$ cat config.mk
export PLATFORM = ihp-sg13g2
export DESIGN_NAME = speed_ramp_ctrl
export DESIGN_NICKNAME = d
export VERILOG_FILES = /design/src/rtl/speed_ramp_pkg.sv /design/src/rtl/speed_ramp_ctrl_dwell.sv /design/src/rtl/speed_ramp_ctrl.sv
export SDC_FILE = /design/constraint.sdc
export NUM_CORES = 1
export LEC_CHECK = 0
export ABC_AREA = 1
export BUFFER_PORTS_ARGS = -buffer_cell sg13g2_buf_2
export CAP_MARGIN = 20
export CORE_ASPECT_RATIO = 1.75
export CORE_MARGIN = 25
export CORE_UTILIZATION = 25
export CTS_BUF_LIST = sg13g2_buf_4 sg13g2_buf_8
export CTS_CLUSTER_SIZE = 5
export DETAILED_ROUTE_END_ITERATION = 8
export PLACE_DENSITY = 0.44
export SLEW_MARGIN = 20
export SYNTH_ARGS = -nofsm -noshare
export SYNTH_HDL_FRONTEND = slang
export SYNTH_SLANG_ARGS = --single-unit
$ cat constraint.sdc
create_clock -name clk -period 5.4 [get_ports clk]
set_input_delay 0.54 -clock clk [delete_from_list [all_inputs] [get_ports clk]]
set_output_delay 0.54 -clock clk [all_outputs]
set_load 0.01 [all_outputs]
$ cat src/rtl/speed_ramp_pkg.sv
// Shared state encoding and default widths for the speed ramp sequencer.
package speed_ramp_pkg;

  typedef enum logic [1:0] {
    ST_IDLE = 2'd0,
    ST_UP   = 2'd1,
    ST_DOWN = 2'd2,
    ST_HOLD = 2'd3
  } ramp_state_e;

  localparam int SPEED_W_DFLT = 11;
  localparam int DWELL_W_DFLT = 8;

endpackage

$ cat src/rtl/speed_ramp_ctrl_dwell.sv
// dwell_counter: counts wrap pulses and flags the wrap that reaches the target.
module dwell_counter
  import speed_ramp_pkg::*;
#(
  parameter int CNT_W = DWELL_W_DFLT + 1
) (
  input  logic             clk,
  input  logic             rst_n,
  input  logic             clr,
  input  logic             wrap,
  input  logic [CNT_W-1:0] target,
  output logic             tick
);

  logic [CNT_W-1:0] r_cnt;
  logic [CNT_W-1:0] w_cnt_inc;

  assign w_cnt_inc = r_cnt + {{(CNT_W-1){1'b0}}, 1'b1};
  assign tick      = wrap & (w_cnt_inc >= target);

  // Wrap counter; restarts after every completing wrap.
  always_ff @(posedge clk or negedge rst_n) begin
    if (!rst_n) begin
      r_cnt <= '0;
    end else if (clr || tick) begin
      r_cnt <= '0;
    end else if (wrap) begin
      r_cnt <= w_cnt_inc;
    end else begin
      r_cnt <= r_cnt;
    end
  end

endmodule

$ cat src/rtl/speed_ramp_ctrl.sv
// Triangle sweep sequencer for the LED counter speed input.
// Optional peak dwell at max is enabled with `define SPEED_RAMP_PEAK_HOLD_EN.
module speed_ramp_ctrl
  import speed_ramp_pkg::*;
#(
  parameter int LOOPS   = 4,
  parameter int SPEED_W = SPEED_W_DFLT,
  parameter int DWELL_W = DWELL_W_DFLT
) (
  input  logic               clk,
  input  logic               rst_n,
  input  logic               start,
  input  logic               stop,
  input  logic               wrap,
  input  logic [SPEED_W-1:0] min_speed,
  input  logic [SPEED_W-1:0] max_speed,
  input  logic [SPEED_W-1:0] step,
  input  logic [DWELL_W-1:0] dwell,
  output logic [SPEED_W-1:0] speed,
  output logic               busy,
  output logic               dir,
  output logic               done
);

  localparam logic [15:0]        LOOP_TGT  = 16'(LOOPS);
  localparam logic [DWELL_W-1:0] DWELL_ONE = {{(DWELL_W-1){1'b0}}, 1'b1};

  ramp_state_e        r_state, w_state;
  logic [SPEED_W-1:0] r_speed, w_speed;
  logic [SPEED_W-1:0] r_min, w_min;
  logic [SPEED_W-1:0] r_max, w_max;
  logic [SPEED_W-1:0] r_step, w_step;
  logic [DWELL_W-1:0] r_dwell, w_dwell;
  logic [15:0]        r_loops, w_loops;
  logic               r_done, w_done;

  logic               w_tick;
  logic               w_clr;
  logic               w_wrap;
  logic [DWELL_W:0]   w_target;
  logic [SPEED_W:0]   w_sum;
  logic [SPEED_W:0]   w_floor;
  logic [SPEED_W-1:0] w_down_speed;
  logic [15:0]        w_loops_inc;

  assign w_wrap      = wrap & (r_state != ST_IDLE);
  assign w_clr       = stop | (r_state == ST_IDLE);
  // HOLD lasts twice the programmed dwell.
  assign w_target    = (r_state == ST_HOLD) ? {r_dwell, 1'b0} : {1'b0, r_dwell};
  assign w_sum       = {1'b0, r_speed} + {1'b0, r_step};
  assign w_floor     = {1'b0, r_min} + {1'b0, r_step};
  assign w_down_speed = ({1'b0, r_speed} < w_floor) ? r_min : (r_speed - r_step);
  assign w_loops_inc = r_loops + 16'd1;

  dwell_counter #(.CNT_W(DWELL_W + 1)) u_dwell (
    .clk    (clk),
    .rst_n  (rst_n),
    .clr    (w_clr),
    .wrap   (w_wrap),
    .target (w_target),
    .tick   (w_tick)
  );

  // Next-state and datapath decode; stop beats every other event.
  always_comb begin
    w_state = r_state;
    w_speed = r_speed;
    w_min   = r_min;
    w_max   = r_max;
    w_step  = r_step;
    w_dwell = r_dwell;
    w_loops = r_loops;
    w_done  = 1'b0;
    if ((r_state != ST_IDLE) && stop) begin
      w_state = ST_IDLE;
      w_speed = r_min;
      w_loops = 16'd0;
    end else begin
      case (r_state)
        ST_IDLE: begin
          if (start) begin
            w_min   = min_speed;
            w_max   = max_speed;
            w_step  = step;
            w_dwell = (dwell == '0) ? DWELL_ONE : dwell;
            if ((min_speed >= max_speed) || (step == '0)) begin
              w_done = 1'b1;
            end else begin
              w_speed = min_speed;
              w_state = ST_UP;
              w_loops = 16'd0;
            end
          end else begin
            w_state = ST_IDLE;
          end
        end
        ST_UP: begin
          if (w_tick) begin
            if (w_sum >= {1'b0, r_max}) begin
              w_speed = r_max;
`ifdef SPEED_RAMP_PEAK_HOLD_EN
              w_state = ST_HOLD;
`else
              w_state = ST_DOWN;
`endif
            end else begin
              w_speed = w_sum[SPEED_W-1:0];
            end
          end else begin
            w_state = ST_UP;
          end
        end
`ifdef SPEED_RAMP_PEAK_HOLD_EN
        ST_HOLD: begin
          if (w_tick) begin
            w_state = ST_DOWN;
          end else begin
            w_state = ST_HOLD;
          end
        end
`endif
        ST_DOWN: begin
          if (w_tick) begin
            w_speed = w_down_speed;
            if (w_down_speed == r_min) begin
              if ((LOOP_TGT != 16'd0) && (w_loops_inc == LOOP_TGT)) begin
                w_done  = 1'b1;
                w_state = ST_IDLE;
                w_loops = 16'd0;
              end else begin
                w_loops = w_loops_inc;
                w_state = ST_UP;
              end
            end else begin
              w_state = ST_DOWN;
            end
          end else begin
            w_state = ST_DOWN;
          end
        end
        default: begin
          w_state = ST_IDLE;
        end
      endcase
    end
  end

  // State and datapath registers.
  always_ff @(posedge clk or negedge rst_n) begin
    if (!rst_n) begin
      r_state <= ST_IDLE;
      r_speed <= '0;
      r_min   <= '0;
      r_max   <= '0;
      r_step  <= '0;
      r_dwell <= '0;
      r_loops <= 16'd0;
      r_done  <= 1'b0;
    end else begin
      r_state <= w_state;
      r_speed <= w_speed;
      r_min   <= w_min;
      r_max   <= w_max;
      r_step  <= w_step;
      r_dwell <= w_dwell;
      r_loops <= w_loops;
      r_done  <= w_done;
    end
  end

  assign speed = r_speed;
  assign busy  = (r_state != ST_IDLE);
  assign dir   = (r_state == ST_UP);
  assign done  = r_done;

endmodule

==> results of run 1 <==
==> flip-flops by register name (all words and copies together) (netlist names) <==
register / cells
speed: 11
done: 1
r_state: 2
r_min: 11
r_step: 11
u_dwell.r_cnt: 9
r_dwell: 8
r_loops: 16
r_max: 11
==> power breakdown <==
| group | switching, mW | internal (mW) |
|---|---|---|
| registers | 0.145 | 1.08 |
| logic | 1.30 | 0.702 |
| clock network | 0.177 | 0.229 |
| total | 1.62 | 2.01 |
==> layer usage <==
layer,wire [um],track usage (%),up-vias
Metal1,-,-,3255
Metal2,17700,16.0,2750
Metal3,10300,6.96,134
Metal4,1130,0.0913,4
Metal5,11,0,-
==> layout make-up <==
cell class                      count  area share (%)
Timing Repair Buffer              105            6.97
Clock buffer                       17            3.22
Inverter                          126            5.59
Multi-Input combinational cell    713            52.8
Sequential cell                    80            31.4
==> worst min path at each step <==
stage	from	to	slack, ps
after floorplan	r_loops[13]	r_loops[13]	270
after global placement	r_loops[11]	r_loops[11]	280
after detailed placement	r_loops[13]	r_loops[13]	290
after CTS	r_loops[11]	r_loops[11]	300
after global routing	r_loops[11]	r_loops[11]	310
final	r_loops[11]	r_loops[11]	290
==> stage by stage <==
stage / instance area [um2] / setup WS [ps] / cells / util, % / power [mW]
global placement: 12100 / 2470 / 1024 / 26.2 / 3.25
global route: 12500 / 2150 / 1041 / 27.0 / 3.96
CTS: 12500 / 2470 / 1041 / 27.0 / 3.67
finish: 12500 / 2530 / 1041 / 27.0 / 3.63
floorplan: 11700 / 3410 / 957 / - / 2.82
detailed placement: 12100 / 2500 / 1024 / 26.2 / 3.25
==> critical path, cell delays in order (launching register included) <==
cell and delay, ps:
dfrbpq_1 280, nor2_1 80, o21ai_1 170, nand2_1 90, o21ai_1 120, nand2_2 90
nand2_2 60, nand2_2 70, nand3_1 110, nand3_1 180, nand2b_2 70, nand3_1 140
nand2_2 60, nand3_1 90, nand2_2 60, nor2_1 40, nor2_2 80, nand2_2 110
inv_2 80, nand3_1 140, nand2_2 100, buf_1 190, buf_1 230, nand2_2 70
o21ai_1 40
==> synth_stat cells, types with 6 or more instances <==
cell	n
nor4_1	6
a21oi_1	44
buf_8	9
nor3_1	10
xnor2_1	32
nand2_1	211
nand3_1	67
dfrbpq_1	80
a21oi_2	11
inv_1	122
mux2_1	7
nor2_1	78
buf_1	18
nor2_2	10
nor2b_1	8
o21ai_1	84
nand2b_1	23
a22oi_1	8
buf_2	6
nand2_2	79
xor2_1	14
==> logic make-up (layout without fill, tap and decap cells) <==
group                     count (synthesis)  count (layout)  synth area share (%)
and+or+nand+nor                         508             508                  36.8
muxes                                     7               7                  1.09
AOI/OAI and AO/OA                       152             152                  12.6
xor gates and xnor gates                 46              46                  5.71
buffers and inverters                   164             248                  10.2
DFF                                      80              80                  33.5
==> qor.yml, run 1 <==
status: "finished, violations left"
violations: "fanout limit"
drt_iter0_drc: 377
numCtsBuffers: 17
r2r-start: "r_min[1]"
grtUsageTotal_pct: 5.51
antenna_left: 0
critPathMaxFanout: 8
cp_data_arrival_time_ps: 2980
r2r-end: "r_loops[15]"
io_pins: 60
taps: 0
cts.sinks: 80
viasPerCell: 5.90
regArea_um2: 3920
core_area_um2: 46100
ys_seq_area_share_pct: 33.5
worst-setup-path-type: "reg -> reg"
antenna_found_initial: 0
vias: 6143
yosys_warnings: 1
final_cell_mix: "nand2_1 (211), inv_1 (122), o21ai_1 (84), dfrbpq_1 (80), nand2_2 (79)"
max_slew.worst_pin.slew_ps: 444
place.gp.congestion: 0.490
grt_max_degree: 17
startpoint_type: "register"
fin_crit_sh_pct: 53.2
clk_latency_ps: 240
crit_required_ps: 5510
syn_nets: 1003
cts_hold_buf: 0
cts_root_buf: "buf_8"
die_x_um: 214
slew_viol_final: 0
dieArea_um2: 71800
cts_resized: 0
fill_cells: 3321
rsz0062_at_grt: "no"
ys_ff_latch: 80
layout-drive-gt1-share_pct: 17.8
drc: 0
slew_headroom_pct: 82.3
hp-class: "reg -> reg"
period_needed_ps: 2870
p_leak_nw: 2130
fp.dieH_um: 336
worstRegToRegCells: 24
synth_top_area_share_pct: 33.5
drv_fanout: 1
first_pass_iters: 4
yosys-top-cells-area: "dfrbpq_1 (34%), nand2_1 (13%), nand2_2 (7.4%)"
fin_skew_ps: 7.30
hold_depth: 2
cellPowerDensity_nw_per_um2: 291
final.setup.tns_ps: 0
hold_viol_final: 0
grt_pass1_vias: 5960
syn_area_um2: 11700
syn_avg_cell_area_um2: 12.2
rrSetupSlack_ps: 2530
vdd_ir_drop_max_uv: 4750
max_freq_mhz: 348
synth_top_area_cell: "dfrbpq_1"
crit_start: "r_min[1]"
worst_setup_path_end_kind: "register"
h-tree-depth: 4
holdWs_ps: 295
start_util_pct: 25.4
finalNetCount: 1089
cts_setup_buffers: 0
io_buffers: 59
synthCells: 957
drv_cap: 0
syn_to_final_growth_pct: 6.58
grt_first_pass_wirelength_um: 42900
ys.flop_type: "dfrbpq_1"
avgRoutedWirePerCell_um: 28.0
crit_end: "r_loops[15]"
diodes: 0
synth.distinct_cells: 35
multi_input_area_um2: 6580
cts_max_path_buffers: 2
dp_hpwl_um: 24300
cts_tree: "done"
grt_overflow: 0
layout_commonest_cell: "nand2_1"
clkTransAtPathRegs_ps: 30
setup_viol: 0
routed_wl_um: 29100
row_count: 75
Note: power is estimated with default switching activity, not from simulation.
==> inputs of run 2 (changes only) <==
--- a/config.mk
+++ b/config.mk
@@ -5,7 +5,7 @@
 export SDC_FILE = /design/constraint.sdc
 export NUM_CORES = 1
 export LEC_CHECK = 0
-export ABC_AREA = 1
+export ABC_AREA = 0
 export BUFFER_PORTS_ARGS = -buffer_cell sg13g2_buf_2
 export CAP_MARGIN = 20
 export CORE_ASPECT_RATIO = 1.75
@@ -14,7 +14,7 @@
 export CTS_BUF_LIST = sg13g2_buf_4 sg13g2_buf_8
 export CTS_CLUSTER_SIZE = 5
 export DETAILED_ROUTE_END_ITERATION = 8
-export PLACE_DENSITY = 0.44
+export PLACE_DENSITY = 0.45
 export SLEW_MARGIN = 20
 export SYNTH_ARGS = -nofsm -noshare
 export SYNTH_HDL_FRONTEND = slang
==> constraint.sdc (replaced) <==
create_clock -name clk -period 2.6 [get_ports clk]
set_input_delay 0.26 -clock clk [delete_from_list [all_inputs] [get_ports clk]]
set_output_delay 0.26 -clock clk [all_outputs]
set_load 0.01 [all_outputs]
==> run 2 against run 1 <==
Net effect:
- the run still ends with fanout limit unresolved
- count of clock-buffer cells in the layout is the same
- final area increased by 15%
- maximum frequency is 12% higher
- first-iteration DRC count is 6.9% higher
==> qor.yml, run 2 <==
status: "finished, violations left"
violations: "fanout limit"
critPathMaxStageDelay_ps: 230  # -50 ps
startpoint_type: "register"
ys_ff_latch: 80  # unchanged
drv_fanout: 1  # unchanged
worstRegToRegCells: 20  # -17%
yosys_warnings: 1  # unchanged
highest_layer: "Metal4"
critPathMaxFanout: 8  # unchanged
metal4_length_um: 1670  # +49%
r2r-end: "r_loops[1]"
rrSetupSlack_ps: 40  # -2490 ps
io_pins: 60  # unchanged
cpLargestDelayFamily: "simple AND/OR/NAND/NOR gates"
largest_register_ffs: 16  # unchanged
wl_metal2_um: 20700  # +16%
place.gp.congestion: 0.503  # +2.5%
max_slew.worst_pin.slew_ps: 424  # -20.0 ps
hold_viol_final: 0  # unchanged
cts_root_buf: "buf_8"
top_register: "r_loops"
dp_hpwl_um: 28600  # +18%
syn_area_um2: 12500  # +7.1%
dieArea_um2: 75800  # +5.7%
clk_latency_ps: 240  # about the same
critical_path.cell_chain: "buf_2 > a21oi_1 > nand2b_1 > and3_2 > a221oi_1 > buf_2 > buf_1 > o21ai_1 > and3_2 > nand2_1 > nor4_2 > nor4_2 > buf_2 > a21oi_1 > a221oi_1 > o21ai_1 > buf_2 > buf_8 > o21ai_1 > o21ai_1"
path_depth: 20  # -17%
synth_common_cells: "o21ai_1 (105), nor2_1 (95), dfrbpq_1 (80), nand2_1 (75), a21oi_1 (62)"
h-tree-depth: 4  # unchanged
avgRoutedWirePerCell_um: 30.9  # +11%
first_pass_iters: 5  # +1
fin_skew_ps: 7.53  # +0.234 ps
taps: 0  # unchanged
finalNetCount: 1158  # +6.3%
numCtsBuffers: 17  # unchanged
crit_required_ps: 2710  # -2800 ps
setup_viol: 0  # unchanged
rsz0062_at_grt: "yes"
grt_first_pass_wirelength_um: 50900  # +19%
yosys-top-cells-area: "dfrbpq_1 (31%), mux2_1 (8.1%), o21ai_1 (7.6%)"
slew_viol_final: 0  # unchanged
antenna_found_initial: 0  # unchanged
fin_cells: 1110  # +6.6%
viasPerCell: 6.53  # +11%
slew_headroom_pct: 83.1  # +0.80 points
max_freq_mhz: 391  # +12%
row_count: 77  # +2.7%
synth_top_area_cell: "dfrbpq_1"
critical_path.slowest_cell: "and3_2"
r2r-start: "r_step[2]"
io_buffers: 59  # unchanged
layout_commonest_cell: "buf_1"
synthCells: 935  # -2.3%
cts_tree: "done"
routed_wl_um: 34300  # +18%
dp_cells: 1061  # +3.6%
metal3WireLength_um: 12000  # +17%
layout-drive-gt1-share_pct: 13.9  # -3.9 points
diodes: 0  # unchanged
cp_data_arrival_time_ps: 2670  # -310 ps
synth.distinct_cells: 35  # unchanged
drt_iter0_drc: 403  # +6.9%
grtUsageTotal_pct: 6.04  # +0.53 points
grt_max_degree: 17  # unchanged
fill_cells: 3447  # +3.8%
syn_nets: 981  # -2.2%
crit_end: "r_loops[1]"
final_cell_mix: "buf_1 (136), o21ai_1 (105), nor2_1 (94), buf_2 (89)"
ys.flop_type: "dfrbpq_1"
vias: 7248  # +18%
drv_cap: 0  # unchanged
worst-setup-path-type: "reg -> reg"
grt_overflow: 0  # unchanged
cts.sinks: 80  # unchanged
start_util_pct: 25.5  # +0.18 points
grt_pass1_vias: 6889  # +16%
fin_crit_sh_pct: 98.4  # +45 points
core_area_um2: 49000  # +6.3%
crit_start: "r_step[2]"
worst_setup_path_end_kind: "register"
ys_seq_area_share_pct: 31.3  # -2.2 points
period_needed_ps: 2560  # -313 ps
hp-class: "in -> reg"
drc: 0  # unchanged
clkTransAtPathRegs_ps: 30  # about the same
syn_avg_cell_area_um2: 13.4  # +9.6%
fp.dieH_um: 346  # +3.0%
syn_to_final_growth_pct: 14.6
die_x_um: 219  # +2.7%
yosysMostFrequentCell: "o21ai_1"
cts_max_path_buffers: 2  # unchanged
antenna_left: 0  # unchanged
synth_top_area_share_pct: 31.3  # -2.2 points
cp_num_buf_inv: 6  # +3
-- run 2: cell count changes after synthesis, moves of 14 or more --
cell / previous run / this run
mux2_1: 7 / 56
nand3_1: 67 / 32
o21ai_1: 84 / 105
a221oi_1: 2 / 30
nand2_1: 211 / 75
buf_2: 6 / 20
nand2_2: 79 / 0
a21oi_1: 44 / 62
and2_1: 3 / 31
nor2_1: 78 / 95
buf_1: 18 / 50
nand2b_1: 23 / 46
inv_1: 122 / 44
-- run 2: how the worst min path moves through the flow --
stage	startpoint	endpoint	slack, ps	depth (start not counted)
global route	dwell[0]	r_dwell[0]	160	3
floorplan	r_max[2]	r_max[2]	270	2
CTS	dwell[0]	r_dwell[0]	170	3
detailed placement	r_max[2]	r_max[2]	300	2
global placement	r_loops[7]	r_loops[7]	290	2
finish	dwell[0]	r_dwell[0]	210	3
-- run 2: cell families after synthesis --
group | share of synthesized area (%)
XOR/XNOR | 7.42
AND/OR/NAND/NOR | 26.9
flip-flops | 31.3
multiplexers | 8.12
buffers and inverters | 7.71
AO/OA/AOI/OAI | 18.5
-- run 2: cell type report --
type	count	area, um2	area share (%)
multi-input cells	734	7790	54.3
inverters	44	241	1.68
repair buffers	235	1980	13.8
flip-flops and latches	80	3930	27.4
clock buffers	17	401	2.79
-- run 2: tightest hold or removal path, cell delays in order --
cell and delay [ps]:
buf_2 60, a21oi_1 50, o21ai_1 50
-- run 2: timing repair --
action / in CTS / in global routing
endpoints found under the setup margin: 4 / 30
setup buffers: 5 / 28
hold buffers: 0 / 0
gates resized for setup: 0 / 47
pin swaps: 3 / 37
-- run 2: routing by layer --
metal	up-vias	global-route usage (%)
Metal1	3664	-
Metal2	3384	17.7
Metal4	0	0.0854
Metal5	-	0
Metal3	200	7.51
-- run 2: stage by stage --
step / utilization [%] / TNS [ps] / cell area [um2] / hold WS [ps] / worst slack, ps
2_1_floorplan: - / 0 / 12500 / 272 / 144
3_3_place_gp: 27.5 / -34.1 / 13500 / 293 / -34.1
3_5_place_dp: 27.5 / -23.1 / 13500 / 297 / -23.1
4_1_cts: 28.4 / 0 / 13900 / 174 / 3.45
5_1_grt: 29.3 / -1900 / 14300 / 163 / -114
6_report: 29.3 / 0 / 14300 / 210 / 41.3
Power of run 2 is left out: the tool's default activity adds up to more than one toggle a clock period on the data nets, which glitch-free logic cannot reach.
==> inputs of run 3 (changes only) <==
--- a/config.mk
+++ b/config.mk
@@ -8,13 +8,15 @@
 export ABC_AREA = 0
 export BUFFER_PORTS_ARGS = -buffer_cell sg13g2_buf_2
 export CAP_MARGIN = 20
+export CELL_PAD_IN_SITES_DETAIL_PLACEMENT = 1
+export CELL_PAD_IN_SITES_GLOBAL_PLACEMENT = 1
 export CORE_ASPECT_RATIO = 1.75
 export CORE_MARGIN = 25
 export CORE_UTILIZATION = 25
 export CTS_BUF_LIST = sg13g2_buf_4 sg13g2_buf_8
 export CTS_CLUSTER_SIZE = 5
 export DETAILED_ROUTE_END_ITERATION = 8
-export PLACE_DENSITY = 0.45
+export PLACE_DENSITY = 0.54
 export SLEW_MARGIN = 20
 export SYNTH_ARGS = -nofsm -noshare
 export SYNTH_HDL_FRONTEND = slang
==> run 3 against run 2 <==
Net effect:
- the flow finishes with violations (fanout limit, setup timing)
- maximum frequency fell by 2.9%
- final cell count increased by 0.99%
- first-iteration DRC count grew 17%
- clock skew rose by 2.9 ps
- highest routed layer unchanged
- register-to-register slack got worse by 80 ps
- sequential share of layout area decreased by 0.27 points
- worst hold slack better by 6.1 ps
- critical path depth is the same
- final area is 0.77% higher
==> qor.yml, run 3 (synthesis gave the netlist of run 2 again) <==
critical_path.cell_chain: "a22oi_1 > buf_1 > buf_1 > nor2_1 > xnor2_1 > nand3_1 > a221oi_1 > o21ai_1 > a221oi_1 > buf_2 > nor3_2 > o21ai_1 > a21oi_1 > a221oi_1 > buf_2 > o21ai_1 > buf_8 > or2_2 > buf_4 > o21ai_1"
cts_max_path_buffers: 2  # unchanged
cts_hold_buf: 0  # unchanged
h-tree-depth: 4  # unchanged
cts.sinks: 80  # unchanged
setup_slack_ps: -34.5  # -75.8 ps
drt_iter0_drc: 473  # +17%
fill_cells: 3732  # +8.3%
antenna_left: 0  # unchanged
antenna_found_initial: 0  # unchanged
regArea_um2: 3920  # -0.23%
status: "finished, violations left"
critPathMostFrequentCell: "o21ai_1"
io_buffers: 59  # unchanged
die_x_um: 219  # unchanged
slew_viol_final: 0  # unchanged
max_freq_mhz: 380  # -2.9%
multi_input_area_um2: 7710  # -0.93%
finish.utilization_pct: 29.5  # +0.23 points
fin_cells: 1121  # +0.99%
grt_first_pass_wirelength_um: 54400  # +6.8%
vias: 7190  # -0.80%
start_util_pct: 25.5  # unchanged
worst-setup-path-type: "reg -> reg"
rsz0062_at_grt: "yes"
diodes: 0  # unchanged
place.gp.congestion: 0.497  # -1.1%
dieArea_um2: 75800  # unchanged
final_cell_mix: "buf_1 (147), o21ai_1 (105), nor2_1 (91), buf_2 (84), dfrbpq_1 (78)"
cts_tree: "done"
io_pins: 60  # unchanged
fin_crit_sh_pct: 101  # +2.9 points
place_area_um2: 13700  # +1.7%
finalNetCount: 1169  # +0.95%
fp.dieH_um: 346  # unchanged
top_register: "r_loops"
critPathMaxFanout: 5  # -3
clk_latency_ps: 250  # about the same
critPathMaxStageDelay_ps: 220  # about the same
cts_root_buf: "buf_8"
max_slew.worst_pin.slew_ps: 469  # +44.2 ps
crit_required_ps: 2720  # about the same
largest_register_ffs: 16  # unchanged
first_pass_iters: 5  # unchanged
critical_path.slowest_cell: "a221oi_1"
layout-drive-gt1-share_pct: 12.5  # -1.4 points
cp_data_arrival_time_ps: 2750  # +80 ps
worst_setup_path_end_kind: "register"
drv_fanout: 1  # unchanged
place_ws_ps: -154  # -131 ps
layout_commonest_cell: "buf_1"
drc: 0  # unchanged
taps: 0  # unchanged
final_design_area_no_fill_um2: 14500  # +0.77%
hold_viol_final: 0  # unchanged
slew_headroom_pct: 81.3  # -1.8 points
syn_to_final_growth_pct: 15.5
grt_overflow: 0  # unchanged
rrSetupSlack_ps: -30  # -80 ps
routed_wl_um: 36200  # +5.5%
avgRoutedWirePerCell_um: 32.3  # +4.5%
grt_pass1_vias: 7378  # +7.1%
grt_max_degree: 17  # unchanged
grtUsageTotal_pct: 6.44  # +0.39 points
row_count: 77  # unchanged
period_needed_ps: 2630  # +75.8 ps
dp_cells: 1086  # +2.4%
violations: "fanout limit, setup timing"
setup_viol: 16  # +16
viasPerCell: 6.41  # -1.8%
startpoint_type: "register"
drv_cap: 0  # unchanged
hp-class: "in -> reg"
numCtsBuffers: 17  # unchanged
fin_skew_ps: 10.5  # +2.94 ps
core_area_um2: 49000  # unchanged
dp_hpwl_um: 30300  # +6.1%
clkTransAtPathRegs_ps: 30  # about the same
[run 3: worst paths after layout]
check	startpoint	endpoint	cells after the start
max	r_step[0]	r_loops[15]	20
min	max_speed[0]	r_max[0]	2
max reg2reg	r_step[0]	r_loops[15]	20
min reg2reg	r_loops[9]	r_loops[9]	2
max in group asynchronous	rst_n	r_min[10]	4
min in group asynchronous	rst_n	r_step[2]	1
[run 3: cell type report]
type                            count  share of cell area [%]
Multi-Input combinational cell    734                    53.4
Clock buffer                       17                    2.77
Timing Repair Buffer              246                    15.1
Sequential cell                    80                    27.1
Inverter                           44                    1.67
[run 3: stage by stage]
stage | setup TNS [ps] | hold slack, ps
5_1_grt | -4260 | 158
3_5_place_dp | -2310 | 300
6_report | -384 | 216
3_3_place_gp | -1080 | 294
4_1_cts | -0.107 | 180
2_1_floorplan | 0 | 272
[run 3: repair_timing]
action,CTS,global route
pin swaps,24,28
resized for setup,8,29
endpoints found under the setup margin,25,30
endpoints found under the hold margin,0,0
setup buffers,9,10
[run 3: worst max-delay path: cells and delay by family, from the launching register on]
kind | cells | cell delay, ps
AOI/OAI and AO/OA | 9 | 1160
buffers and inverters | 6 | 620
and+or+nand+nor | 4 | 390
xor gates and xnor gates | 1 | 130
DFF | 1 | 210
[run 3: layer usage]
layer	vias to the layer above	GRT usage [%]	wire [um]
Metal1	3680	-	-
Metal2	3346	19.2	22600
Metal3	164	7.61	12200
Metal4	0	0.159	1430
Metal5	-	0	0
Power of run 3 is left out for the same reason.
